The PDK used here is ASAP7 with modified .lib files: the timing, capacitance and power values were changed, while the .lef, .gds and wire RC files are unchanged. All results below are for the modified .lib, and differ from what the original PDK gives.

[src/rtl/tetris_input_pkg.sv]
// Shared definitions for the Tetris button-to-command path: button count,
// command codes, the repeatable-button mask and the per-button FSM states.
package tetris_input_pkg;

   localparam int NUM_BUTTONS = 5;
   localparam int CMD_W       = 3;

   localparam logic [CMD_W-1:0] CMD_DROP   = 3'd0;
   localparam logic [CMD_W-1:0] CMD_ROTATE = 3'd1;
   localparam logic [CMD_W-1:0] CMD_LEFT   = 3'd2;
   localparam logic [CMD_W-1:0] CMD_RIGHT  = 3'd3;
   localparam logic [CMD_W-1:0] CMD_DOWN   = 3'd4;

   localparam logic [NUM_BUTTONS-1:0] REPEATABLE_MASK = 5'b11100;

   typedef enum logic [1:0] {
      ST_IDLE   = 2'd0,
      ST_DELAY  = 2'd1,
      ST_REPEAT = 2'd2
   } btn_state_e;

   // Encodes a one-hot button grant into its command code (zero when no bit is set).
   function automatic logic [CMD_W-1:0] onehot_to_code(input logic [NUM_BUTTONS-1:0] onehot);
      logic [CMD_W-1:0] code;
      code = (onehot[0] ? CMD_DROP   : 3'd0)
           | (onehot[1] ? CMD_ROTATE : 3'd0)
           | (onehot[2] ? CMD_LEFT   : 3'd0)
           | (onehot[3] ? CMD_RIGHT  : 3'd0)
           | (onehot[4] ? CMD_DOWN   : 3'd0);
      return code;
   endfunction

endpackage

[src/rtl/input_command_queue_fifo.sv]
// cmd_fifo: synchronous show-ahead FIFO; rdata always presents the head entry.
// DEPTH must be a power of two so the pointers wrap naturally.
module cmd_fifo #(
   parameter int WIDTH = 3,
   parameter int DEPTH = 4
) (
   input  logic             clk,
   input  logic             rst,
   input  logic             push,
   input  logic [WIDTH-1:0] wdata,
   input  logic             pop,
   output logic [WIDTH-1:0] rdata,
   output logic             full,
   output logic             empty
);

   localparam int AW = (DEPTH > 1) ? $clog2(DEPTH) : 1;
   localparam logic [AW:0] DEPTH_CNT = (AW+1)'(DEPTH);

   logic [WIDTH-1:0] mem_r [DEPTH];
   logic [AW-1:0]    wr_ptr_r;
   logic [AW-1:0]    rd_ptr_r;
   logic [AW:0]      count_r;
   logic             wr_en_s;
   logic             rd_en_s;

   assign full    = (count_r == DEPTH_CNT);
   assign empty   = (count_r == {(AW+1){1'b0}});
   // a full FIFO still takes a write when the head leaves on the same edge
   assign wr_en_s = push && (!full || pop);
   assign rd_en_s = pop && !empty;
   assign rdata   = mem_r[rd_ptr_r];

   // Storage array; cleared on reset so the head reads zero while empty.
   always_ff @(posedge clk or posedge rst) begin
      if (rst) begin
         for (int i = 0; i < DEPTH; i++) begin
            mem_r[i] <= {WIDTH{1'b0}};
         end
      end else if (wr_en_s) begin
         mem_r[wr_ptr_r] <= wdata;
      end else begin
         mem_r[wr_ptr_r] <= mem_r[wr_ptr_r];
      end
   end

   // Read/write pointers and occupancy count.
   always_ff @(posedge clk or posedge rst) begin
      if (rst) begin
         wr_ptr_r <= {AW{1'b0}};
         rd_ptr_r <= {AW{1'b0}};
         count_r  <= {(AW+1){1'b0}};
      end else begin
         if (wr_en_s) begin
            wr_ptr_r <= wr_ptr_r + AW'(1);
         end else begin
            wr_ptr_r <= wr_ptr_r;
         end
         if (rd_en_s) begin
            rd_ptr_r <= rd_ptr_r + AW'(1);
         end else begin
            rd_ptr_r <= rd_ptr_r;
         end
         case ({wr_en_s, rd_en_s})
            2'b10:   count_r <= count_r + (AW+1)'(1);
            2'b01:   count_r <= count_r - (AW+1)'(1);
            default: count_r <= count_r;
         endcase
      end
   end

endmodule

[src/rtl/input_command_queue.sv]
// Turns button press/release pulses into a prioritised, buffered command stream.
// Define AUTO_REPEAT_EN to build the DAS/auto-repeat FSMs for LEFT, RIGHT and DOWN.
module input_command_queue
   import tetris_input_pkg::*;
#(
   parameter int DAS_DELAY     = 25_000_000,
   parameter int REPEAT_PERIOD = 5_000_000,
   parameter int FIFO_DEPTH    = 4
) (
   input  logic                   clk,
   input  logic                   rst,
   input  logic [NUM_BUTTONS-1:0] btn_pressed,
   input  logic [NUM_BUTTONS-1:0] btn_released,
   output logic                   cmd_valid,
   output logic [CMD_W-1:0]       cmd_code,
   input  logic                   cmd_ready
);

   logic [NUM_BUTTONS-1:0] pending_r;
   logic [NUM_BUTTONS-1:0] set_s;
   logic [NUM_BUTTONS-1:0] grant_s;
   logic [NUM_BUTTONS-1:0] clr_s;
   logic                   push_s;
   logic                   pop_s;
   logic [CMD_W-1:0]       push_code_s;
   logic                   fifo_full_s;
   logic                   fifo_empty_s;

   assign cmd_valid = !fifo_empty_s;
   assign pop_s     = cmd_valid && cmd_ready;

   // Fixed-priority arbiter: lowest-index pending button wins (isolate lowest set bit).
   always_comb begin
      grant_s     = pending_r & (~pending_r + NUM_BUTTONS'(1));
      push_s      = (|pending_r) && (!fifo_full_s || pop_s);
      push_code_s = onehot_to_code(grant_s);
      clr_s       = push_s ? grant_s : {NUM_BUTTONS{1'b0}};
   end

   // Pending bits: new events win over the clear so nothing issued this edge is lost.
   always_ff @(posedge clk or posedge rst) begin
      if (rst) begin
         pending_r <= {NUM_BUTTONS{1'b0}};
      end else begin
         pending_r <= (pending_r & ~clr_s) | set_s;
      end
   end

`ifdef AUTO_REPEAT_EN
   localparam int CNT_MAX = (DAS_DELAY > REPEAT_PERIOD) ? DAS_DELAY : REPEAT_PERIOD;
   localparam int CNT_W   = (CNT_MAX > 1) ? $clog2(CNT_MAX) : 1;
   localparam logic [CNT_W-1:0] DAS_LAST = CNT_W'(DAS_DELAY - 1);
   localparam logic [CNT_W-1:0] RPT_LAST = CNT_W'(REPEAT_PERIOD - 1);
`else
   logic unused_cfg_s;
   assign unused_cfg_s = ^{btn_released, REPEATABLE_MASK, DAS_DELAY, REPEAT_PERIOD};
`endif

   for (genvar b = 0; b < NUM_BUTTONS; b++) begin : g_btn
`ifdef AUTO_REPEAT_EN
      if (REPEATABLE_MASK[b]) begin : g_rep
         btn_state_e       state_r;
         btn_state_e       state_nxt_s;
         logic [CNT_W-1:0] cnt_r;
         logic [CNT_W-1:0] cnt_nxt_s;
         logic             tick_s;

         // Repeat FSM state and DAS/repeat counter.
         always_ff @(posedge clk or posedge rst) begin
            if (rst) begin
               state_r <= ST_IDLE;
               cnt_r   <= {CNT_W{1'b0}};
            end else begin
               state_r <= state_nxt_s;
               cnt_r   <= cnt_nxt_s;
            end
         end

         // Next state: release overrides everything, including a repeat due this cycle.
         always_comb begin
            state_nxt_s = state_r;
            cnt_nxt_s   = cnt_r;
            tick_s      = 1'b0;
            if (btn_released[b]) begin
               state_nxt_s = ST_IDLE;
               cnt_nxt_s   = {CNT_W{1'b0}};
            end else begin
               case (state_r)
                  ST_IDLE: begin
                     if (btn_pressed[b]) begin
                        state_nxt_s = ST_DELAY;
                        cnt_nxt_s   = {CNT_W{1'b0}};
                     end else begin
                        state_nxt_s = ST_IDLE;
                     end
                  end
                  ST_DELAY: begin
                     if (cnt_r == DAS_LAST) begin
                        tick_s      = 1'b1;
                        cnt_nxt_s   = {CNT_W{1'b0}};
                        state_nxt_s = ST_REPEAT;
                     end else begin
                        cnt_nxt_s   = cnt_r + CNT_W'(1);
                     end
                  end
                  ST_REPEAT: begin
                     if (cnt_r == RPT_LAST) begin
                        tick_s      = 1'b1;
                        cnt_nxt_s   = {CNT_W{1'b0}};
                     end else begin
                        cnt_nxt_s   = cnt_r + CNT_W'(1);
                     end
                  end
                  default: begin
                     state_nxt_s = ST_IDLE;
                     cnt_nxt_s   = {CNT_W{1'b0}};
                  end
               endcase
            end
         end

         assign set_s[b] = btn_pressed[b] | tick_s;
      end else begin : g_single
         logic unused_rel_s;
         assign unused_rel_s = btn_released[b];
         assign set_s[b]     = btn_pressed[b];
      end
`else
      assign set_s[b] = btn_pressed[b];
`endif
   end

   cmd_fifo #(
      .WIDTH (CMD_W),
      .DEPTH (FIFO_DEPTH)
   ) u_fifo (
      .clk   (clk),
      .rst   (rst),
      .push  (push_s),
      .wdata (push_code_s),
      .pop   (pop_s),
      .rdata (cmd_code),
      .full  (fifo_full_s),
      .empty (fifo_empty_s)
   );

endmodule
[config.mk]
export PLATFORM = asap7
export DESIGN_NAME = input_command_queue
export DESIGN_NICKNAME = d
export VERILOG_FILES = /design/src/rtl/tetris_input_pkg.sv /design/src/rtl/input_command_queue_fifo.sv /design/src/rtl/input_command_queue.sv
export SDC_FILE = /design/constraint.sdc
export NUM_CORES = 1
export LEC_CHECK = 0
export BUFFER_PORTS_ARGS = -buffer_cell BUFx2_ASAP7_75t_R
export CAP_MARGIN = 25
export CORE_ASPECT_RATIO = 0.6
export CORE_UTILIZATION = 35
export CORNER = TC
export CTS_CLUSTER_SIZE = 14
export DETAILED_ROUTE_END_ITERATION = 12
export PLACE_DENSITY_LB_ADDON = 0.3
export SETUP_SLACK_MARGIN = 5.0
export SLEW_MARGIN = 0
export SYNTH_ARGS = -nofsm -noshare
export SYNTH_HDL_FRONTEND = slang
export SYNTH_HIERARCHICAL = 1
export SYNTH_MINIMUM_KEEP_SIZE = 0
export SYNTH_SLANG_ARGS = --single-unit
export TC_NLDM_LIB_FILES = /design/modified/asap7sc7p5t_AO_RVT_TT_nldm_211120.lib /design/modified/asap7sc7p5t_INVBUF_RVT_TT_nldm_220122.lib /design/modified/asap7sc7p5t_OA_RVT_TT_nldm_211120.lib /design/modified/asap7sc7p5t_SIMPLE_RVT_TT_nldm_211120.lib /design/modified/asap7sc7p5t_SEQ_RVT_TT_nldm_220123.lib
[constraint.sdc]
# times in ps, capacitances in fF
create_clock -name clk -period 460 [get_ports clk]
set_clock_uncertainty 15 [all_clocks]
set_input_delay 0 -clock clk [delete_from_list [all_inputs] [get_ports clk]]
set_output_delay 0 -clock clk [all_outputs]
set_load 2 [all_outputs]
[asap7_excerpts/config.mk]
# From asap7/config.mk (excerpt)
# A value set with ?= is a default, which the design's own settings replace.
export DONT_USE_CELLS          = *x1p*_ASAP7* *xp*_ASAP7*
export DONT_USE_CELLS          += SDF* ICG*
export PLACE_DENSITY ?= 0.60
export MIN_ROUTING_LAYER       ?= M2
export MIN_CLK_ROUTING_LAYER   ?= M4
export MAX_ROUTING_LAYER       ?= M7
[asap7_excerpts/tech.lef]
# From asap7/lef/asap7_tech_1x_201209.lef (excerpt)
LAYER M2
  TYPE ROUTING ;
  DIRECTION HORIZONTAL ;
  WIDTH 0.018 ;
  PITCH 0.045 0.036 ;
END M2
LAYER M3
  TYPE ROUTING ;
  DIRECTION VERTICAL ;
  PITCH 0.036 ;
  WIDTH 0.018 ;
END M3
LAYER M4
  TYPE ROUTING ;
  DIRECTION HORIZONTAL ;
  PITCH 0.048 ;
  WIDTH 0.024 ;
END M4
LAYER M5
  TYPE ROUTING ;
  DIRECTION VERTICAL ;
  PITCH 0.048 ;
  WIDTH 0.024 ;
END M5
LAYER M6
  TYPE ROUTING ;
  DIRECTION HORIZONTAL ;
  PITCH 0.064 ;
  WIDTH 0.032 ;
END M6
LAYER M7
  TYPE ROUTING ;
  DIRECTION VERTICAL ;
  PITCH 0.064 ;
  WIDTH 0.032 ;
  TYPE ROUTING ;
  DIRECTION VERTICAL ;
END M7
# From asap7/lef/asap7sc7p5t_28_R_1x_220121a.lef (excerpt)
SITE asap7sc7p5t
  CLASS CORE ;
  SIZE 0.054 BY 0.270 ;
END asap7sc7p5t
[asap7_excerpts/setRC.tcl]
# From asap7/setRC.tcl (excerpt)
# Resistance in kohm and capacitance in fF, per um of wire. Final timing uses extracted values instead.
set_layer_rc -layer M2 -resistance 4.62311E-02 -capacitance 1.84542E-01
set_layer_rc -layer M3 -resistance 3.63251E-02 -capacitance 1.53955E-01
set_layer_rc -layer M4 -resistance 2.03083E-02 -capacitance 1.89434E-01
set_layer_rc -layer M5 -resistance 1.93005E-02 -capacitance 1.71593E-01
set_layer_rc -layer M6 -resistance 1.18619E-02 -capacitance 1.76146E-01
set_layer_rc -layer M7 -resistance 1.25311E-02 -capacitance 1.47030E-01
set_wire_rc -signal -resistance 3.23151E-02 -capacitance 1.73323E-01
set_wire_rc -clock -resistance 5.13971E-02 -capacitance 1.44549E-01
[asap7_excerpts/modified/cells.lib]
/* modified .lib (not the original values) */
/* An excerpt, not the whole library; the values are the modified ones that the flow read. Cells:
   for some kinds of gate, the type with the most total area after synthesis (run 1). It also covers
   part of the worst setup path after synthesis (run 1). Some of that path's arcs have their delay
   table, with only the index points near the path's slews and loads. The other tables are samples,
   cut to their first index points. Units and nominal conditions, the same in each file, are given
   once. Other cells, attributes and tables are omitted. */
/* /design/modified/asap7sc7p5t_AO_RVT_TT_nldm_211120.lib (modified) */
library (asap7sc7p5t_AO_RVT_TT_nldm_211120) {
  delay_model : table_lookup;
  capacitive_load_unit (1,ff);
  leakage_power_unit : "1pW";
  time_unit : "1ps";
  voltage_unit : "1V";
  nom_voltage : 0.7;
  lu_table_template (delay_template_7x7_x1) {
    variable_1 : input_net_transition;
    variable_2 : total_output_net_capacitance;
  }
  power_lut_template (power_template_7x7_x1) {
    variable_1 : input_transition_time;
    variable_2 : total_output_net_capacitance;
  }
  cell (AO21x1_ASAP7_75t_R) {
    area : 0.08748;
    leakage_power () {
      value : 156.52;
    }
    pin (Y) {
      direction : output;
      function : "(A1 * A2) + (B)";
      max_capacitance : 46.08;
      internal_power () {
        related_pin : "B";
        when : "(!A1 * !A2)";
        rise_power (power_template_7x7_x1) {
          index_1 ("5, 10");
          index_2 ("0.72, 1.44, 2.88");
          values ( \
            "0.0970291, 0.100921, 0.104107", \
            "0.0930355, 0.0967075, 0.100011" \
          );
        }
      }
    }
    pin (A1) {
      direction : input;
      capacitance : 0.750634;
    }
    pin (A2) {
      direction : input;
      capacitance : 0.769527;
    }
    pin (B) {
      direction : input;
      capacitance : 0.770495;
    }
  }
  cell (AO21x2_ASAP7_75t_R) {
    area : 0.10206;
    pin (Y) {
      direction : output;
      function : "(A1 * A2) + (B)";
      max_capacitance : 92.16;
      timing () {
        related_pin : "A2";
        timing_sense : positive_unate;
        timing_type : combinational;
        cell_rise (delay_template_7x7_x1) {
          index_1 ("20, 40");
          index_2 ("1.44, 2.88");
          values ( \
            "35.0735, 40.3111", \
            "42.6236, 47.8546" \
          );
        }
      }
    }
    pin (A1) {
      direction : input;
      capacitance : 0.751058;
    }
    pin (A2) {
      direction : input;
      capacitance : 0.77193;
    }
    pin (B) {
      direction : input;
      capacitance : 0.772802;
    }
  }
}
/* /design/modified/asap7sc7p5t_INVBUF_RVT_TT_nldm_220122.lib (modified) */
library (asap7sc7p5t_INVBUF_RVT_TT_nldm_211120) {
  lu_table_template (delay_template_7x7_x1) {
    variable_1 : input_net_transition;
    variable_2 : total_output_net_capacitance;
  }
  cell (BUFx12f_ASAP7_75t_R) {
    area : 0.26244;
    leakage_power () {
      value : 1481.57;
    }
    pin (Y) {
      direction : output;
      function : "A";
      max_capacitance : 368.64;
    }
    pin (A) {
      direction : input;
      capacitance : 3.13946;
    }
  }
  cell (BUFx6f_ASAP7_75t_R) {
    area : 0.1458;
    pin (Y) {
      direction : output;
      function : "A";
      max_capacitance : 184.32;
      timing () {
        related_pin : "A";
        timing_sense : positive_unate;
        timing_type : combinational;
        cell_rise (delay_template_7x7_x1) {
          index_1 ("10, 20, 40");
          index_2 ("2.88, 5.76, 11.52, 23.04");
          values ( \
            "16.7483, 19.2131, 23.5569, 31.6624", \
            "20.12, 22.5748, 26.9006, 34.9989", \
            "25.2045, 27.7345, 32.1078, 40.2465" \
          );
        }
      }
    }
    pin (A) {
      direction : input;
      capacitance : 1.61185;
    }
  }
  cell (INVx1_ASAP7_75t_R) {
    area : 0.04374;
    leakage_power () {
      value : 108.457;
    }
    pin (Y) {
      direction : output;
      function : "!A";
      max_capacitance : 46.08;
      timing () {
        related_pin : "A";
        timing_sense : negative_unate;
        timing_type : combinational;
        cell_fall (delay_template_7x7_x1) {
          index_1 ("20, 40, 80");
          index_2 ("1.44, 2.88");
          values ( \
            "15.3804, 21.162", \
            "20.496, 28.2707", \
            "27.2756, 38.1761" \
          );
        }
      }
    }
    pin (A) {
      direction : input;
      capacitance : 0.781109;
    }
  }
}
/* /design/modified/asap7sc7p5t_OA_RVT_TT_nldm_211120.lib (modified) */
library (asap7sc7p5t_OA_RVT_TT_nldm_211120) {
  lu_table_template (delay_template_7x7_x1) {
    variable_1 : input_net_transition;
    variable_2 : total_output_net_capacitance;
  }
  cell (OA21x2_ASAP7_75t_R) {
    area : 0.10206;
    leakage_power () {
      value : 216.943;
    }
    pin (Y) {
      direction : output;
      function : "(A1 * B) + (A2 * B)";
      max_capacitance : 92.16;
      timing () {
        related_pin : "A1";
        timing_sense : positive_unate;
        timing_type : combinational;
        cell_rise (delay_template_7x7_x1) {
          index_1 ("5, 10");
          index_2 ("1.44, 2.88, 5.76");
          values ( \
            "17.0383, 20.0173, 25.1878", \
            "18.2668, 21.2438, 26.4079" \
          );
        }
      }
    }
    pin (A1) {
      direction : input;
      capacitance : 0.521403;
    }
    pin (A2) {
      direction : input;
      capacitance : 0.549798;
    }
    pin (B) {
      direction : input;
      capacitance : 0.538295;
    }
  }
}
/* /design/modified/asap7sc7p5t_SIMPLE_RVT_TT_nldm_211120.lib (modified) */
library (asap7sc7p5t_SIMPLE_RVT_TT_nldm_211120) {
  lu_table_template (delay_template_7x7_x1) {
    variable_1 : input_net_transition;
    variable_2 : total_output_net_capacitance;
  }
  power_lut_template (power_template_7x7_x1) {
    variable_1 : input_transition_time;
    variable_2 : total_output_net_capacitance;
  }
  cell (AND2x2_ASAP7_75t_R) {
    area : 0.08748;
    pin (Y) {
      direction : output;
      function : "(A * B)";
      max_capacitance : 92.16;
      timing () {
        related_pin : "A";
        timing_sense : positive_unate;
        timing_type : combinational;
        cell_fall (delay_template_7x7_x1) {
          index_1 ("20, 40, 80");
          index_2 ("5.76, 11.52, 23.04");
          values ( \
            "37.5274, 48.3449, 69.3158", \
            "45.0556, 55.8949, 76.8705", \
            "56.6523, 67.6327, 88.595" \
          );
        }
      }
    }
    pin (A) {
      direction : input;
      capacitance : 0.507492;
    }
    pin (B) {
      direction : input;
      capacitance : 0.552638;
    }
  }
  cell (AND3x1_ASAP7_75t_R) {
    area : 0.08748;
    leakage_power () {
      value : 230.74;
    }
    pin (Y) {
      direction : output;
      function : "(A * B * C)";
      max_capacitance : 46.08;
      internal_power () {
        related_pin : "C";
        rise_power (power_template_7x7_x1) {
          index_1 ("5, 10, 20");
          index_2 ("0.72, 1.44");
          values ( \
            "0.0644204, 0.0672305", \
            "0.062302, 0.0649833", \
            "0.0591789, 0.0616117" \
          );
        }
      }
    }
    pin (A) {
      direction : input;
      capacitance : 0.619243;
    }
    pin (B) {
      direction : input;
      capacitance : 0.580666;
    }
    pin (C) {
      direction : input;
      capacitance : 0.579904;
    }
  }
  cell (NAND2x1_ASAP7_75t_R) {
    area : 0.08748;
    leakage_power () {
      value : 111.307;
    }
    pin (Y) {
      direction : output;
      function : "(!A) + (!B)";
      max_capacitance : 46.08;
    }
    pin (A) {
      direction : input;
      capacitance : 0.901067;
    }
    pin (B) {
      direction : input;
      capacitance : 0.901201;
    }
  }
  cell (NAND3x1_ASAP7_75t_R) {
    area : 0.16038;
    pin (Y) {
      direction : output;
      function : "(!A) + (!B) + (!C)";
      max_capacitance : 46.08;
      timing () {
        related_pin : "B";
        timing_sense : negative_unate;
        timing_type : combinational;
        cell_fall (delay_template_7x7_x1) {
          index_1 ("10, 20");
          index_2 ("1.44, 2.88");
          values ( \
            "13.5418, 18.1686", \
            "16.0669, 20.9985" \
          );
        }
      }
    }
    pin (A) {
      direction : input;
      capacitance : 1.17716;
    }
    pin (B) {
      direction : input;
      capacitance : 1.1469;
    }
    pin (C) {
      direction : input;
      capacitance : 1.09928;
    }
  }
  cell (NOR2x1_ASAP7_75t_R) {
    area : 0.08748;
    leakage_power () {
      value : 171.511;
    }
    pin (Y) {
      direction : output;
      function : "(!A * !B)";
      max_capacitance : 46.08;
      timing () {
        related_pin : "A";
        timing_sense : negative_unate;
        timing_type : combinational;
        cell_rise (delay_template_7x7_x1) {
          index_1 ("5, 10, 20");
          index_2 ("0.72, 1.44, 2.88");
          values ( \
            "10.9205, 14.2217, 20.7252", \
            "12.6897, 16.017, 22.5543", \
            "15.4987, 19.2011, 25.7735" \
          );
        }
      }
    }
    pin (A) {
      direction : input;
      capacitance : 1.2517;
    }
    pin (B) {
      direction : input;
      capacitance : 1.27147;
    }
  }
  cell (OR3x1_ASAP7_75t_R) {
    area : 0.08748;
    leakage_power () {
      value : 180.779;
    }
    pin (Y) {
      direction : output;
      function : "(A) + (B) + (C)";
      max_capacitance : 46.08;
    }
    pin (A) {
      direction : input;
      capacitance : 0.798537;
    }
    pin (B) {
      direction : input;
      capacitance : 0.746634;
    }
    pin (C) {
      direction : input;
      capacitance : 0.74702;
    }
  }
  cell (OR4x2_ASAP7_75t_R) {
    area : 0.11664;
    pin (Y) {
      direction : output;
      function : "(A) + (B) + (C) + (D)";
      max_capacitance : 92.16;
      timing () {
        related_pin : "D";
        timing_sense : positive_unate;
        timing_type : combinational;
        cell_fall (delay_template_7x7_x1) {
          index_1 ("20, 40");
          index_2 ("5.76, 11.52");
          values ( \
            "55.0296, 65.9364", \
            "58.0781, 69.0175" \
          );
        }
      }
    }
    pin (A) {
      direction : input;
      capacitance : 0.80224;
    }
    pin (B) {
      direction : input;
      capacitance : 0.744629;
    }
    pin (C) {
      direction : input;
      capacitance : 0.740237;
    }
    pin (D) {
      direction : input;
      capacitance : 0.763746;
    }
  }
  cell (TIEHIx1_ASAP7_75t_R) {
    area : 0.04374;
    leakage_power () {
      value : 1.39416;
    }
    pin (H) {
      direction : output;
      function : "1";
    }
  }
  cell (XNOR2x2_ASAP7_75t_R) {
    area : 0.16038;
    leakage_power () {
      value : 347.709;
    }
    pin (Y) {
      direction : output;
      function : "(A * B) + (!A * !B)";
      max_capacitance : 92.16;
      timing () {
        related_pin : "A";
        timing_sense : positive_unate;
        timing_type : combinational;
        when : "B";
        cell_rise (delay_template_7x7_x1) {
          index_1 ("5, 10, 20");
          index_2 ("1.44, 2.88, 5.76");
          values ( \
            "26.5895, 31.0768, 38.7831", \
            "27.9914, 32.4782, 40.1859", \
            "30.7212, 35.1931, 42.8721" \
          );
        }
      }
    }
    pin (A) {
      direction : input;
      capacitance : 1.06992;
    }
    pin (B) {
      direction : input;
      capacitance : 1.03438;
    }
  }
}
/* /design/modified/asap7sc7p5t_SEQ_RVT_TT_nldm_220123.lib (modified) */
library (asap7sc7p5t_SEQ_RVT_TT_nldm_220123) {
  lu_table_template (delay_template_7x7) {
    variable_1 : input_net_transition;
    variable_2 : total_output_net_capacitance;
  }
  power_lut_template (passive_power_template_7x1) {
    variable_1 : input_transition_time;
  }
  cell (DFFASRHQNx1_ASAP7_75t_R) {
    area : 0.37908;
    leakage_power () {
      value : 380.893;
    }
    pin (QN) {
      direction : output;
      function : "IQN";
      max_capacitance : 46.08;
      timing () {
        related_pin : "CLK";
        timing_sense : non_unate;
        timing_type : rising_edge;
        cell_rise (delay_template_7x7) {
          index_1 ("5, 10");
          index_2 ("1.44, 2.88, 5.76");
          values ( \
            "46.8723, 53.9513, 65.6602", \
            "48.3023, 55.3862, 67.0959" \
          );
        }
      }
    }
    pin (CLK) {
      direction : input;
      capacitance : 0.50456;
      internal_power () {
        when : "(!D * !RESETN * !SETN * !QN)";
        rise_power (passive_power_template_7x1) {
          index_1 ("5, 10, 20");
          values ( \
            "0.283035, 0.279954, 0.274782" \
          );
        }
      }
    }
    pin (D) {
      direction : input;
      capacitance : 0.61223;
    }
    pin (RESETN) {
      direction : input;
      capacitance : 0.806371;
    }
    pin (SETN) {
      direction : input;
      capacitance : 1.1766;
    }
    ff (IQN,IQNN) {
      clear : "!SETN";
      clocked_on : "CLK";
      next_state : "!D";
      preset : "!RESETN";
    }
  }
}
The following results are with the modified .lib, not the original.
**Word-level counts from Yosys, hierarchy flattened**

Index checks and enable logic that the tools add are counted.

- Flip-flop bits (word level): 24
- Bits in latches: 0
- Bits in writable memories: 0
- ROM bits: 0
- Input port bits: 13
- Memories kept: 0

- Add/sub/neg operators: 5
- Multipliers: 0
- Div/mod/pow operators: 0
- Magnitude comparators: 3
- Equality and inequality tests: 3
- Shift-type cells: 0
- Muxes and demuxes: 17
- Bitwise logic cells: 10
- Reduce and logical (&&, ||, !) cells: 11

Operator list:

| operator | count |
|---|---|
| $bwmux 12 | 2 |
| $mux 3 | 6 |
| $bmux 3 s2 | 2 |
| $mux 12 | 1 |
| $and 5x5->5 | 2 |
| $not 5->5 | 2 |
| $demux 3 s2 | 1 |
| $ge 3x3->1 const B | 2 |
| $not 2->3 | 2 |
| $pmux 3 s2 | 1 |
| $add 5x1->5 const B | 1 |
| $logic_and 1x1->1 | 5 |
| $mux 5 | 1 |
| $or 5x5->5 | 1 |
| $reduce_or 5->1 | 1 |
| $add 2x1->2 const B | 2 |
| $mux 2 | 2 |
| $add 3x1->3 const B | 1 |
| $eq 3x3->1 const B | 1 |
| $logic_not 3->1 | 1 |
| $lt 3x1->1 const B | 1 |
| $or 2x3->3 | 1 |
| $sub 3x1->3 const B | 1 |
| $eq 2x1->1 const B | 1 |
| 7 further kinds | 8 |

**Logic depth before layout (Yosys ltp)**

Gate-level depths: netlist (run 1).

- Word-level depth: 9
- Gate-level depth with buffers: 10

**Hierarchy**

The synthesis (run 1) kept the hierarchy.

By module, submodules not included:

| module | times used | cells an instance | area each (µm²) |
|---|---|---|---|
| cmd_fifo | 1 | 122 | 16.461 |
| input_command_queue | 1 | 34 | 4.316 |

**Least setup slack after synthesis (run 1)**

No wires, ideal clock.

- Path kind: flip-flop to flip-flop
- From: reg u_fifo.count_r[0]
- To: reg u_fifo/mem_r[7] in the netlist's numbering
- Library setup time: 17.6 ps
- Data arrival time: 321.2 ps
- Required time: 427.4 ps
- Setup slack: 106.3 ps
- Stages on the path, launching flop included: 10
- Path buffers: 2
- Period minus slack after synthesis: 353.7 ps
- Path through: DFFASRHQNx1 BUFx6f NAND3x1 INVx1 INVx1 AND2x2 OR4x2 BUFx12f NAND2x2 AO21x2

- Longest elaborated chain between the ends: 7

RTL lines:

| element | line | source |
|---|---|---|
| from (decl) | input_command_queue_fifo.sv:23 | `logic [AW:0] count_r;` |
| from (signal assigned) | input_command_queue_fifo.sv:52 | `count_r <= {(AW+1){1'b0}};` |
| from (signal assigned) | input_command_queue_fifo.sv:65 | `2'b10: count_r <= count_r + (AW+1)'(1);` |
| from (signal assigned) | input_command_queue_fifo.sv:66 | `2'b01: count_r <= count_r - (AW+1)'(1);` |
| $logic_not 3->1 * | input_command_queue_fifo.sv:28 | `assign empty = (count_r == {(AW+1){1'b0}});` |
| named net fifo_empty_s | input_command_queue.sv:27 | `logic fifo_empty_s;` |
| $logic_not 1->1 * | input_command_queue.sv:29 | `assign cmd_valid = !fifo_empty_s;` |
| named net cmd_valid | input_command_queue.sv:14 | `output logic cmd_valid,` |
| $logic_and 1x1->1 * | input_command_queue.sv:30 | `assign pop_s = cmd_valid && cmd_ready;` |
| named net pop_s | input_command_queue.sv:24 | `logic pop_s;` |
| $logic_or 1x1->1 * | input_command_queue_fifo.sv:30, input_command_queue.sv:35 |  |
| $logic_and 1x1->1 | input_command_queue.sv:35 | `push_s = (\|pending_r) && (!fifo_full_s \|\| pop_s);` |
| $logic_and 1x1->1 * | input_command_queue_fifo.sv:30 | `assign wr_en_s = push && (!full \|\| pop);` |
| $mux 12 * | input_command_queue_fifo.sv:40 | `end else if (wr_en_s) begin` |
| to (signal, indexed assignment) | input_command_queue_fifo.sv:38 | `mem_r[i] <= {WIDTH{1'b0}};` |
| to (signal, indexed assignment) | input_command_queue_fifo.sv:41 | `mem_r[wr_ptr_r] <= wdata;` |
| to (signal, indexed assignment) | input_command_queue_fifo.sv:43 | `mem_r[wr_ptr_r] <= mem_r[wr_ptr_r];` |
| to (decl) | input_command_queue_fifo.sv:20 | `logic [WIDTH-1:0] mem_r [DEPTH];` |

Mark *: on every way through the listed nets, which the timed path passes. The rest lies on a longest branch.
A chain may end at the register's enable or synchronous reset.

**Final worst setup path (run 1)**

- From: reg u_fifo.count_r[1]
- To: reg u_fifo/mem_r[1] in the netlist's numbering

- Longest elaborated chain between the ends: 7

RTL lines:

| element | line | source |
|---|---|---|
| $logic_not 3->1 | input_command_queue_fifo.sv:28 |  |
| named net fifo_empty_s | input_command_queue.sv:27 |  |
| $logic_not 1->1 | input_command_queue.sv:29 |  |
| $logic_and 1x1->1 | input_command_queue.sv:30 |  |
| $logic_or 1x1->1 | input_command_queue.sv:35 |  |
| $logic_and 1x1->1 | input_command_queue.sv:35 |  |
| named net push_s | input_command_queue.sv:23 | `logic push_s;` |
| $logic_and 1x1->1 | input_command_queue_fifo.sv:30 |  |
| $mux 12 | input_command_queue_fifo.sv:40 |  |

The timed path passes the listed nets, and every way through them passes these cells.

**Use of the excerpt's cells after synthesis (run 1)**

Instances and area:

| cell | count | area (µm²) |
|---|---|---|
| DFFASRHQNx1 | 24 | 9.098 |
| AND3x1 | 17 | 1.487 |
| AO21x1 | 15 | 1.312 |
| INVx1 | 28 | 1.225 |
| OA21x2 | 9 | 0.919 |
| XNOR2x2 | 5 | 0.802 |
| NAND2x1 | 9 | 0.787 |
| AND2x2 | 6 | 0.525 |
| NOR2x1 | 5 | 0.437 |
| OR3x1 | 5 | 0.437 |
| AO21x2 | 4 | 0.408 |
| BUFx12f | 1 | 0.262 |
| NAND3x1 | 1 | 0.160 |
| BUFx6f | 1 | 0.146 |
| OR4x2 | 1 | 0.117 |
| TIEHIx1 | 2 | 0.087 |
| other types (11) | 23 | 2.566 |
| all cells | 156 | 20.776 |

**Cell delays on the worst setup path before layout (run 1)**

No wires, ideal clock.

- Path kind: flip-flop to flip-flop
- Launch clock arrival: 0.0 ps

Arc by arc:

| cell | arc | transitions | slew at the input (ps) | load (fF) | cell delay (ps) | output arrival (ps) |
|---|---|---|---|---|---|---|
| DFFASRHQNx1 | CLK -> QN | rise -> rise | 0.0 | 1.61 | 46.3 | 46.3 |
| BUFx6f | A -> Y | rise -> rise | 23.1 | 8.90 | 25.7 | 72.0 |
| NAND3x1 | B -> Y | rise -> fall | 17.9 | 2.23 | 18.2 | 90.2 |
| INVx1 | A -> Y | fall -> rise | 30.3 | 2.48 | 26.4 | 116.6 |
| INVx1 | A -> Y | rise -> fall | 32.8 | 2.49 | 23.8 | 140.4 |
| AND2x2 | A -> Y | fall -> fall | 27.4 | 6.31 | 41.3 | 181.8 |
| OR4x2 | D -> Y | fall -> fall | 28.7 | 8.53 | 61.6 | 243.4 |
| BUFx12f | A -> Y | fall -> fall | 37.9 | 9.23 | 29.0 | 272.4 |
| NAND2x2 | A -> Y | fall -> rise | 12.0 | 2.09 | 16.1 | 288.4 |
| AO21x2 | A2 -> Y | rise -> rise | 21.8 | 0.61 | 32.7 | 321.2 |

- Data arrival time: 321.2 ps
- Required time: 427.4 ps
- Setup slack: 106.3 ps

The following results are with the modified .lib, not the original.
==> run_summary.xml, run 1 <==
<?xml version="1.0" encoding="UTF-8"?>
<metrics>
  <group name="pwr">
    <metric name="p_total" unit="W">0.0003264</metric>
    <metric name="vdd_drop_max" unit="mV">4.956</metric>
    <metric name="leakage" unit="nW">27.37</metric>
    <metric name="powerDensity" unit="mW/mm^2">12900</metric>
  </group>
  <group name="setup_path">
    <metric name="worst-path-buf-inv" unit="">1</metric>
    <metric name="timing.setup.critical_path_class" unit="">flop to flop</metric>
    <metric name="number_of_cells_on_the_worst_reg_to_reg_path" unit="">7</metric>
    <metric name="cpMostUsedCell" unit="">AND3x1_ASAP7_75t_R</metric>
    <metric name="worst-endpoint-required" unit="ps">486</metric>
    <metric name="critical_path.max_stage_delay" unit="ps">73</metric>
    <metric name="cp_slowest_cell" unit="">DFFASRHQNx1_ASAP7_75t_R</metric>
    <metric name="cp_max_fo" unit="">11</metric>
    <metric name="cells_along_the_critical_path" unit="">NAND3x1, INVx1, OA21x2, AOI21x1, AND3x1, AND3x1, AO21x2</metric>
    <metric name="path_delay_family" unit="">simple AND/OR/NAND/NOR gates</metric>
    <metric name="r2r_setup_slack" unit="ps">69</metric>
    <metric name="cp_num_cells" unit="">7</metric>
    <metric name="cp-start-kind" unit="">flop</metric>
    <metric name="cp_data_arrival_time" unit="ps">417</metric>
    <metric name="crit_end_category" unit="">flop</metric>
  </group>
  <group name="worst_hold_path">
    <metric name="timing.hold.worst_path_depth" unit="">5</metric>
    <metric name="worst_hold_path_type" unit="">input port to flop</metric>
  </group>
  <group name="floorplanning">
    <metric name="fp.dieH" unit="um">7.968</metric>
    <metric name="pin_count" unit="">17</metric>
    <metric name="floorplan.die_area" unit="um^2">95.19</metric>
    <metric name="die_w" unit="um">11.95</metric>
    <metric name="design.core.area" unit="um^2">56.03</metric>
    <metric name="initial_utilization" unit="%">37.08</metric>
    <metric name="row_count" unit="">21</metric>
  </group>
  <group name="place">
    <metric name="gp_routability_congestion" unit="">0.4898</metric>
    <metric name="dp_hpwl" unit="um">259.2</metric>
    <metric name="detailedPlace.worstSlack" unit="ps">73.24</metric>
    <metric name="numPortBuffers" unit="">11</metric>
  </group>
  <group name="synthesis">
    <metric name="synth.lib_cells_used.distinct" unit="">27</metric>
    <metric name="avgSynthCellArea" unit="um^2">0.1332</metric>
    <metric name="synth-seq-area-share" unit="%">43.79</metric>
    <metric name="synth.cell_area" unit="um^2">20.78</metric>
    <metric name="yosys_warnings" unit="">33</metric>
    <metric name="postSynthRegisterBits" unit="">24</metric>
    <metric name="netlist_instances" unit="">156</metric>
  </group>
  <group name="route">
    <metric name="detail_route.iter0.violations" unit="">61</metric>
    <metric name="firstDrtPassIters" unit="">2</metric>
    <metric name="wl" unit="um">372</metric>
    <metric name="detail-route-antenna-nets" unit="">0</metric>
    <metric name="dr_total_vias" unit="">1498</metric>
    <metric name="detail_route.vias_per_cell" unit="">5.898</metric>
    <metric name="drt_drc_violations_left" unit="">0</metric>
    <metric name="post_drt_wl_per_cell" unit="um">1.465</metric>
  </group>
  <group name="clock_tree">
    <metric name="clk-insertion-delay-late" unit="ps">54</metric>
    <metric name="ctsHoldBuffers" unit="">23</metric>
    <metric name="clock-sinks" unit="">24</metric>
    <metric name="cts_tree" unit="">built</metric>
    <metric name="clock_tree.htree_level_count" unit="">1</metric>
    <metric name="cts_max_path_buffers" unit="">2</metric>
    <metric name="post_cts.resized_instances" unit="">0</metric>
    <metric name="post_cts_repair_timing_setup_buffer_count" unit="">0</metric>
    <metric name="cts.clk_slew.worst_paths" unit="ps">45</metric>
    <metric name="tritoncts.num_buffers" unit="">3</metric>
    <metric name="clock-root-buffer" unit="">BUFx2_ASAP7_75t_R</metric>
  </group>
  <group name="run_status">
    <metric name="result_of_the_run" unit="">completed</metric>
  </group>
  <group name="timing">
    <metric name="maxClockFrequency" unit="GHz">2.558</metric>
    <metric name="final_critical_path_setup_slack" unit="ps">69.03</metric>
    <metric name="layout_worst_path_cycle_share" unit="%">84.99</metric>
    <metric name="fin_tns_setup" unit="ps">0</metric>
    <metric name="finalHoldViolations" unit="">0</metric>
    <metric name="worstMarginPinSlew" unit="ps">207.4</metric>
    <metric name="final_max_slew_viol_count" unit="">0</metric>
    <metric name="finalSetupViolations" unit="">0</metric>
    <metric name="max_slew_margin" unit="%">35.20</metric>
    <metric name="period_minus_slack" unit="ps">391.0</metric>
    <metric name="grt_setup_unrepaired" unit="">no</metric>
  </group>
  <group name="run">
    <metric name="timing.max_cap.violations" unit="">0</metric>
  </group>
  <group name="cells_and_area">
    <metric name="layout-drive-gt1-share" unit="%">37.74</metric>
    <metric name="areaGrowthSynthToFinish" unit="%">21.76</metric>
    <metric name="diodes" unit="">0</metric>
    <metric name="fin_util" unit="%">45.15</metric>
    <metric name="num-nets-final" unit="">226</metric>
  </group>
  <group name="grt">
    <metric name="grt_usage" unit="%">5.397</metric>
    <metric name="wire_length_of_the_first_global_routing_pass" unit="um">635</metric>
    <metric name="grt_start_max_net_pins" unit="">20</metric>
    <metric name="first_global_vias" unit="">1363</metric>
    <metric name="grt_remaining_overflow" unit="">0</metric>
  </group>
</metrics>
## sequential cells by signal, indices dropped and copies added, names as in the netlist
name,flops
u_fifo/rd_ptr_r,2
u_fifo/count_r,3
pending_r,5
u_fifo/wr_ptr_r,2
u_fifo/mem_r,12
## logic make-up after synthesis
group / after synthesis / share of synthesized area [%]
AO/OA/AOI/OAI: 39 / 19.16
flip-flops: 24 / 43.79
XOR/XNOR: 5 / 3.860
other: 2 / 0.4211
AND/OR/NAND/NOR: 51 / 23.16
buffers and inverters: 35 / 9.614
## per-layer routing
layer	wire, um	vias up	global-route usage (%)
M1	-	598	-
M2	178	827	14.08
M3	158	66	9.408
M4	30	7	2.153
M5	4	0	0.8937
M6	0	0	0
M7	0	-	0
## synth_stat cells
| library cell | number | area [um^2] |
|---|---|---|
| OA22x2_ASAP7_75t_R | 2 | 0.2916 |
| DFFASRHQNx1_ASAP7_75t_R | 24 | 9.098 |
| NAND3x1_ASAP7_75t_R | 1 | 0.1604 |
| AND2x2_ASAP7_75t_R | 6 | 0.5249 |
| TIEHIx1_ASAP7_75t_R | 2 | 0.08748 |
| OR5x2_ASAP7_75t_R | 1 | 0.1312 |
| BUFx6f_ASAP7_75t_R | 1 | 0.1458 |
| OR2x2_ASAP7_75t_R | 1 | 0.08748 |
| AO21x1_ASAP7_75t_R | 15 | 1.312 |
| INVx4_ASAP7_75t_R | 1 | 0.08748 |
| OR3x1_ASAP7_75t_R | 5 | 0.4374 |
| OR4x2_ASAP7_75t_R | 1 | 0.1166 |
| OAI21x1_ASAP7_75t_R | 2 | 0.2333 |
| NAND2x1_ASAP7_75t_R | 9 | 0.7873 |
| AND3x1_ASAP7_75t_R | 17 | 1.487 |
| NAND2x2_ASAP7_75t_R | 2 | 0.2916 |
| INVx1_ASAP7_75t_R | 28 | 1.225 |
| NOR2x1_ASAP7_75t_R | 5 | 0.4374 |
| OA211x2_ASAP7_75t_R | 5 | 0.5832 |
| XNOR2x2_ASAP7_75t_R | 5 | 0.8019 |
| OA21x2_ASAP7_75t_R | 9 | 0.9185 |
| INVx2_ASAP7_75t_R | 1 | 0.05832 |
| AOI21x1_ASAP7_75t_R | 2 | 0.2333 |
| BUFx2_ASAP7_75t_R | 3 | 0.2187 |
| AO21x2_ASAP7_75t_R | 4 | 0.4082 |
| BUFx12f_ASAP7_75t_R | 1 | 0.2624 |
| AND4x2_ASAP7_75t_R | 3 | 0.3499 |
## path summary, 6_finish.rpt
kind	startpoint	endpoint
worst max-delay path	u_fifo/count_r[1]	u_fifo/mem_r[1]
worst min-delay path	btn_pressed[4]	pending_r[4]
worst max register to register	u_fifo/count_r[1]	u_fifo/mem_r[1]
worst min register to register	u_fifo/mem_r[3]	u_fifo/mem_r[3]
max in group asynchronous	rst	u_fifo/mem_r[2]
min in group asynchronous	rst	pending_r[4]
## report_power, final
part | leakage [nW] | internal (W) | switching (W) | total (W)
sequential | 5.60 | 0.000101 | 0.0000283 | 0.000130
clock | 0.803 | 0.00000900 | 0.0000211 | 0.0000301
combinational | 21.0 | 0.0000787 | 0.0000878 | 0.000167
## layout make-up
type	instances	area, um^2
Inverter	30	1.371
Clock buffer	4	0.3937
Tap cell	42	1.225
Timing Repair Buffer	35	2.566
Multi-Input combinational cell	95	9.594
Tie cell	24	1.050
Fill cell	307	30.73
Sequential cell	24	9.098
## worst reg2reg max path, stage delays in order (launching register included)
cell	delay (ps)
DFFASRHQNx1_ASAP7_75t_R	73
NAND3x1_ASAP7_75t_R	41
INVx1_ASAP7_75t_R	31
OA21x2_ASAP7_75t_R	31
AOI21x1_ASAP7_75t_R	62
AND3x1_ASAP7_75t_R	65
AND3x1_ASAP7_75t_R	35
AO21x2_ASAP7_75t_R	26
## through the flow
step                      hold WS, ps  cells  cell area (um^2)
after floorplan                -18.14    178             21.74
after global placement          5.384    227             23.23
after detailed placement        5.482    227             23.23
after CTS                       2.721    254             25.30
after global routing            2.833    254             25.30
final                           4.928    254             25.30
## cells in the final DEF (no fill, tap or decap), drive strengths merged, types with 2 or more instances in the layout
cell type	n
DFFASRHQN	24
BUF	39
OAI21	2
NOR2	5
AOI21	2
OA211	5
NAND2	11
INV	30
TIEHI	24
OR3	5
AND3	17
XNOR2	5
OA21	9
OA22	2
AO21	19
AND2	6
AND4	3
Note: power is estimated with default switching activity, not from simulation.
==> inputs of run 2 (changes only) <==
Clock period 460 ps to 335 ps, I/O delays scaled along.
The following results are with the modified .lib, not the original.
==> run 2 against run 1 <==
Worst setup slack worse by 63 ps. Core utilization up 2.4 points. Combinational power up 54%. Register-to-register slack worse by 63 ps. Global-route usage down 0.22 points. Non-clock buffer count up 11. Sequential power up 38%. Via count up 2.7%. Highest routed layer unchanged. First-iteration DRC count up 15%. Count of clock-buffer cells in the layout down 1.
==> run_summary.xml, run 2 (synthesis results as in run 1) <==
<?xml version="1.0" encoding="UTF-8"?>
<metrics>
  <group name="run_status">
    <metric name="result_of_the_run" unit="">completed</metric>
  </group>
  <group name="route">
    <metric name="wl_m2" unit="um">163</metric>
    <metric name="post_drt_wl_per_cell" unit="um">1.389</metric>
    <metric name="dr_total_vias" unit="">1539</metric>
    <metric name="firstDrtPassIters" unit="">3</metric>
    <metric name="dr_wl_m4" unit="um">36</metric>
    <metric name="detail-route-antenna-nets" unit="">0</metric>
    <metric name="detail_route.vias_per_cell" unit="">5.808</metric>
    <metric name="detail_route.iter0.violations" unit="">70</metric>
    <metric name="wl" unit="um">368</metric>
    <metric name="route.top_layer_used" unit="">M5</metric>
    <metric name="m3_length" unit="um">155</metric>
    <metric name="drt_drc_violations_left" unit="">0</metric>
  </group>
  <group name="setup_path">
    <metric name="r2r_setup_slack" unit="ps">6</metric>
    <metric name="timing.setup.critical_path_class" unit="">flop to flop</metric>
    <metric name="crit_end_category" unit="">flop</metric>
    <metric name="number_of_cells_on_the_worst_reg_to_reg_path" unit="">8</metric>
    <metric name="cp_max_fo" unit="">6</metric>
    <metric name="r2r_start" unit="">u_fifo/count_r[2]</metric>
    <metric name="worst-endpoint-required" unit="ps">377</metric>
    <metric name="cp_data_arrival_time" unit="ps">372</metric>
    <metric name="end_of_the_worst_register_to_register_path" unit="">u_fifo/count_r[0]</metric>
    <metric name="cp-start-kind" unit="">flop</metric>
  </group>
  <group name="worst_hold_path">
    <metric name="timing.hold.worst_path_depth" unit="">5</metric>
    <metric name="hold_end" unit="">pending_r[0]</metric>
    <metric name="worst_hold_path_type" unit="">input port to flop</metric>
    <metric name="hold_path_startpoint" unit="">btn_pressed[0]</metric>
  </group>
  <group name="clock_tree">
    <metric name="clock-sinks" unit="">24</metric>
    <metric name="tritoncts.num_buffers" unit="">3</metric>
    <metric name="cts.clk_slew.worst_paths" unit="ps">47</metric>
    <metric name="cts_max_path_buffers" unit="">2</metric>
    <metric name="cts_tree" unit="">built</metric>
    <metric name="clk-insertion-delay-late" unit="ps">55</metric>
    <metric name="clock_tree.htree_level_count" unit="">1</metric>
    <metric name="clock-root-buffer" unit="">BUFx2_ASAP7_75t_R</metric>
  </group>
  <group name="place">
    <metric name="numPortBuffers" unit="">11</metric>
    <metric name="gp_routability_congestion" unit="">0.5299</metric>
    <metric name="dp_hpwl" unit="um">274</metric>
  </group>
  <group name="grt">
    <metric name="grt_remaining_overflow" unit="">0</metric>
    <metric name="wire_length_of_the_first_global_routing_pass" unit="um">623</metric>
    <metric name="grt_start_max_net_pins" unit="">20</metric>
    <metric name="first_global_vias" unit="">1447</metric>
    <metric name="grt_usage" unit="%">5.182</metric>
  </group>
  <group name="timing">
    <metric name="finalSetupViolations" unit="">0</metric>
    <metric name="fin_hold_ws" unit="ps">6.868</metric>
    <metric name="layout_worst_path_cycle_share" unit="%">98.32</metric>
    <metric name="finalHoldViolations" unit="">0</metric>
    <metric name="final_max_slew_viol_count" unit="">0</metric>
    <metric name="grt_setup_unrepaired" unit="">yes</metric>
    <metric name="period_minus_slack" unit="ps">329.4</metric>
    <metric name="maxClockFrequency" unit="GHz">3.036</metric>
    <metric name="max_slew_margin" unit="%">36.36</metric>
    <metric name="worstMarginPinSlew" unit="ps">203.6</metric>
  </group>
  <group name="run">
    <metric name="timing.max_cap.violations" unit="">0</metric>
  </group>
  <group name="floorplanning">
    <metric name="row_count" unit="">21</metric>
    <metric name="fp.dieH" unit="um">7.968</metric>
    <metric name="design.core.area" unit="um^2">56.03</metric>
    <metric name="floorplan.die_area" unit="um^2">95.19</metric>
    <metric name="pin_count" unit="">17</metric>
    <metric name="initial_utilization" unit="%">37.08</metric>
    <metric name="die_w" unit="um">11.95</metric>
  </group>
  <group name="cells_and_area">
    <metric name="largest_register_ffs" unit="">12</metric>
    <metric name="diodes" unit="">0</metric>
    <metric name="layout-drive-gt1-share" unit="%">44.39</metric>
    <metric name="regMostFlops" unit="">u_fifo/mem_r</metric>
    <metric name="areaGrowthSynthToFinish" unit="%">28.35</metric>
    <metric name="reg.largest.list" unit="">u_fifo/mem_r x12, pending_r x5, u_fifo/count_r x3</metric>
    <metric name="final_cell_mix" unit="">BUFx2_ASAP7_75t_R (36), INVx1_ASAP7_75t_R (25), DFFASRHQNx1_ASAP7_75t_R (24), TIEHIx1_ASAP7_75t_R (24), AO21x1_ASAP7_75t_R (15)</metric>
    <metric name="layout.cells.most_common" unit="">BUFx2_ASAP7_75t_R</metric>
    <metric name="num-nets-final" unit="">237</metric>
  </group>
  <group name="pwr">
    <metric name="powerDensity" unit="mW/mm^2">17730</metric>
    <metric name="p_total" unit="W">0.0004729</metric>
    <metric name="leakage" unit="nW">31.29</metric>
    <metric name="vdd_drop_max" unit="mV">5.909</metric>
  </group>
</metrics>
==> run 2: final cells by class <==
| class | count | area [um^2] |
|---|---|---|
| fillers | 301 | 29.36 |
| clock inverters | 1 | 0.07290 |
| inverters | 30 | 1.414 |
| flip-flops and latches | 24 | 9.098 |
| clock buffers | 3 | 0.2187 |
| tie cells | 24 | 1.050 |
| well taps | 42 | 1.225 |
| multi-input cells | 95 | 10.05 |
| repair buffers | 46 | 3.543 |
==> run 2: layer usage <==
metal | global-route usage (%) | vias up
M1 | - | 619
M2 | 12.84 | 831
M3 | 9.129 | 78
M4 | 2.283 | 11
M5 | 1.317 | 0
M6 | 0 | 0
M7 | 0 | -
==> run 2: what timing repair did <==
action | 4_1_cts | 5_1_grt
gates resized for setup | 1 | 3
hold endpoints to repair | 29 | 0
pin swaps | 4 | 3
hold buffers | 22 | 0
setup buffers | 4 | 1
setup endpoints to repair | 6 | 14
==> run 2: how the worst max path moves through the flow <==
stage | startpoint | to | slack, ps | depth (start not counted)
floorplan | u_fifo/count_r[0] | u_fifo/mem_r[7] | 2 | 9
global placement | u_fifo/count_r[2] | u_fifo/count_r[1] | 3 | 8
detailed placement | u_fifo/count_r[2] | u_fifo/count_r[1] | -0.6 | 8
CTS | u_fifo/count_r[2] | u_fifo/mem_r[1] | 3 | 7
global route | u_fifo/count_r[2] | u_fifo/count_r[1] | -5 | 8
finish | u_fifo/count_r[2] | u_fifo/count_r[0] | 6 | 8
==> run 2: through the flow <==
stage	util (%)	instance area, um^2	setup slack (ps)	TNS (ps)	instances
after floorplan	-	22.02	2.016	0	178
after CTS	47.05	26.36	3.007	0	264
after global placement	43.01	24.10	3.330	0	234
after detailed placement	43.01	24.10	-0.6331	-0.6331	234
final	47.59	26.67	5.615	0	265
after global routing	47.59	26.67	-4.877	-10.74	265
==> run 2: critical path, stage by stage (launching register included) <==
cell,delay (ps)
DFFASRHQNx1_ASAP7_75t_R,73
NAND3x2_ASAP7_75t_R,27
INVx2_ASAP7_75t_R,18
OA21x2_ASAP7_75t_R,24
AOI21x1_ASAP7_75t_R,44
BUFx3_ASAP7_75t_R,38
XNOR2x2_ASAP7_75t_R,43
AND2x2_ASAP7_75t_R,22
OR3x1_ASAP7_75t_R,24
==> run 2: power by group <==
part | internal [W] | switching [W] | total, W
clock | 0.00000677 | 0.0000292 | 0.0000360
sequential | 0.000139 | 0.0000405 | 0.000180
combinational | 0.000125 | 0.000132 | 0.000257
total | 0.000271 | 0.000202 | 0.000473
==> inputs of run 3 (changes only) <==
Settings changed: ABC_CLOCK_PERIOD_IN_PS from default to 335, GPL_TIMING_DRIVEN from default to 0.
The following results are with the modified .lib, not the original.
==> run 3 against run 2 <==
Fmax is essentially flat. Critical path type unchanged. First-iteration DRC count fell by 29%. Critical endpoint is now u_fifo/mem_r[7]. Highest routed layer unchanged. Die area is the same.
==> run_summary.xml, run 3 (synthesis results as in run 1) <==
<?xml version="1.0" encoding="UTF-8"?>
<metrics>
  <group name="run">
    <metric name="timing.max_cap.violations" unit="">0</metric>
  </group>
  <group name="clock_tree">
    <metric name="cts_max_path_buffers" unit="">2</metric>
    <metric name="tritoncts.num_buffers" unit="">3</metric>
    <metric name="clock_tree.htree_level_count" unit="">1</metric>
    <metric name="cts_tree" unit="">built</metric>
    <metric name="clock-sinks" unit="">24</metric>
    <metric name="clk-insertion-delay-late" unit="ps">55</metric>
    <metric name="clock-root-buffer" unit="">BUFx2_ASAP7_75t_R</metric>
    <metric name="cts.clk_slew.worst_paths" unit="ps">49</metric>
  </group>
  <group name="run_status">
    <metric name="result_of_the_run" unit="">completed</metric>
  </group>
  <group name="timing">
    <metric name="finalHoldViolations" unit="">0</metric>
    <metric name="final_max_slew_viol_count" unit="">0</metric>
    <metric name="period_minus_slack" unit="ps">329.1</metric>
    <metric name="worstMarginPinSlew" unit="ps">212.3</metric>
    <metric name="fin_tns_setup" unit="ps">0</metric>
    <metric name="max_slew_margin" unit="%">33.67</metric>
    <metric name="fin_hold_ws" unit="ps">3.563</metric>
    <metric name="grt_setup_unrepaired" unit="">yes</metric>
    <metric name="maxClockFrequency" unit="GHz">3.039</metric>
    <metric name="finalSetupViolations" unit="">0</metric>
    <metric name="layout_worst_path_cycle_share" unit="%">98.23</metric>
  </group>
  <group name="floorplanning">
    <metric name="floorplan.die_area" unit="um^2">95.19</metric>
    <metric name="design.core.area" unit="um^2">56.03</metric>
    <metric name="fp.dieH" unit="um">7.968</metric>
    <metric name="initial_utilization" unit="%">37.08</metric>
    <metric name="die_w" unit="um">11.95</metric>
    <metric name="pin_count" unit="">17</metric>
    <metric name="row_count" unit="">21</metric>
  </group>
  <group name="cells_and_area">
    <metric name="layout-drive-gt1-share" unit="%">45.33</metric>
    <metric name="fill_cells" unit="">308</metric>
    <metric name="layout.cells.most_common" unit="">BUFx2_ASAP7_75t_R</metric>
    <metric name="final_cell_mix" unit="">BUFx2_ASAP7_75t_R (38), INVx1_ASAP7_75t_R (25), DFFASRHQNx1_ASAP7_75t_R (24), TIEHIx1_ASAP7_75t_R (24), AO21x1_ASAP7_75t_R (15)</metric>
    <metric name="diodes" unit="">0</metric>
    <metric name="largest_register_ffs" unit="">12</metric>
    <metric name="reg.largest.list" unit="">u_fifo/mem_r x12, pending_r x5, u_fifo/count_r x3</metric>
    <metric name="regMostFlops" unit="">u_fifo/mem_r</metric>
    <metric name="areaGrowthSynthToFinish" unit="%">31.51</metric>
    <metric name="layout.cells.non_filler" unit="">267</metric>
    <metric name="num-nets-final" unit="">239</metric>
  </group>
  <group name="place">
    <metric name="numPortBuffers" unit="">11</metric>
    <metric name="dpl.cell_count" unit="">231</metric>
    <metric name="gp_routability_congestion" unit="">0.5417</metric>
    <metric name="dp_hpwl" unit="um">277.8</metric>
  </group>
  <group name="route">
    <metric name="wl" unit="um">390</metric>
    <metric name="detail_route.vias_per_cell" unit="">5.910</metric>
    <metric name="detail_route.iter0.violations" unit="">50</metric>
    <metric name="post_drt_wl_per_cell" unit="um">1.461</metric>
    <metric name="dr_wl_m4" unit="um">28</metric>
    <metric name="dr_total_vias" unit="">1578</metric>
    <metric name="detail-route-antenna-nets" unit="">0</metric>
    <metric name="firstDrtPassIters" unit="">2</metric>
    <metric name="m3_length" unit="um">164</metric>
    <metric name="wl_m2" unit="um">185</metric>
    <metric name="drt_drc_violations_left" unit="">0</metric>
  </group>
  <group name="grt">
    <metric name="wire_length_of_the_first_global_routing_pass" unit="um">655</metric>
    <metric name="grt_usage" unit="%">5.543</metric>
    <metric name="first_global_vias" unit="">1462</metric>
    <metric name="grt_remaining_overflow" unit="">0</metric>
    <metric name="grt_start_max_net_pins" unit="">20</metric>
  </group>
  <group name="worst_hold_path">
    <metric name="worst_hold_path_type" unit="">input port to flop</metric>
  </group>
  <group name="setup_path">
    <metric name="critical_path.max_stage_delay" unit="ps">74</metric>
    <metric name="cp_data_arrival_time" unit="ps">356</metric>
    <metric name="worst-endpoint-required" unit="ps">362</metric>
    <metric name="path_delay_family" unit="">simple AND/OR/NAND/NOR gates</metric>
    <metric name="cp_max_fo" unit="">6</metric>
    <metric name="timing.setup.critical_path_class" unit="">flop to flop</metric>
    <metric name="cp_slowest_cell" unit="">DFFASRHQNx1_ASAP7_75t_R</metric>
    <metric name="cp-start-kind" unit="">flop</metric>
    <metric name="crit_end_category" unit="">flop</metric>
    <metric name="worst-path-buf-inv" unit="">2</metric>
    <metric name="cells_along_the_critical_path" unit="">NAND3x2, INVx2, OA21x2, AOI21x1, BUFx3, AND3x4, AND3x1, AO21x2</metric>
  </group>
  <group name="pwr">
    <metric name="vdd_drop_max" unit="mV">6.810</metric>
    <metric name="powerDensity" unit="mW/mm^2">17730</metric>
    <metric name="leakage" unit="nW">33.90</metric>
  </group>
</metrics>
## run 3: final cells by class
type / instances / area, um^2 / area share [%]
multi-input combinational: 95 / 10.26 / 37.57
sequential: 24 / 9.098 / 33.30
timing repair buffer: 43 / 3.339 / 12.22
inverter: 30 / 1.414 / 5.176
tap: 42 / 1.225 / 4.482
tie: 24 / 1.050 / 3.842
buffer: 5 / 0.6415 / 2.348
clock buffer: 3 / 0.2187 / 0.8004
clock inverter: 1 / 0.07290 / 0.2668
## run 3: what timing repair did
item | CTS | global route
setup buffers | 9 | 1
resized for setup | 5 | 2
hold endpoints to repair | 29 | 0
hold buffers | 22 | 0
setup endpoints to repair | 14 | 13
pin swaps | 3 | 5
## run 3: report_power, final
| part | switching, W | total [W] | internal [W] |
|---|---|---|---|
| Combinational | 0.000144 | 0.000275 | 0.000131 |
| Sequential | 0.0000330 | 0.000172 | 0.000139 |
| Clock | 0.0000302 | 0.0000369 | 0.00000677 |
| Total | 0.000208 | 0.000484 | 0.000277 |
## run 3: path summary, 6_finish.rpt
check / startpoint / to / slack [ps] / cells after the start
worst min-delay path: btn_pressed[4] / pending_r[4] / 4 / 5
min in group asynchronous: rst / pending_r[4] / 4 / 6
max in group asynchronous: rst / u_fifo/mem_r[5] / 245 / 4
worst max register to register: u_fifo/count_r[2] / u_fifo/mem_r[7] / 6 / 8
worst max-delay path: u_fifo/count_r[2] / u_fifo/mem_r[7] / 6 / 8
worst min register to register: u_fifo/mem_r[0] / u_fifo/mem_r[0] / 63 / 2
## run 3: per-layer routing
metal / track usage (%) / vias to the layer above / part of all wire, %
M7: 0 / - / 0
M6: 0 / 0 / 0
M5: 1.458 / 0 / 3.1
M4: 1.938 / 11 / 7.2
M3: 9.861 / 67 / 42
M2: 14.02 / 877 / 47
M1: - / 623 / -
## run 3: tightest hold or removal path, delay by kind of cell
family	cells	cell delay [ps]
and+or+nand+nor	1	23
buffers and inverters	4	70
## run 3: per-stage QoR
stage / util (%) / cell area, um^2 / power (W) / setup slack (ps)
3_5_place_dp: 42.91 / 24.04 / 0.0004237 / -16.06
4_1_cts: 48.37 / 27.10 / 0.0004823 / 5.117
3_3_place_gp: 42.91 / 24.04 / 0.0004226 / -15.59
6_report: 48.76 / 27.32 / 0.0004845 / 5.942
2_1_floorplan: - / 22.02 / 0.0003894 / 2.016
5_1_grt: 48.76 / 27.32 / 0.0005043 / -6.951
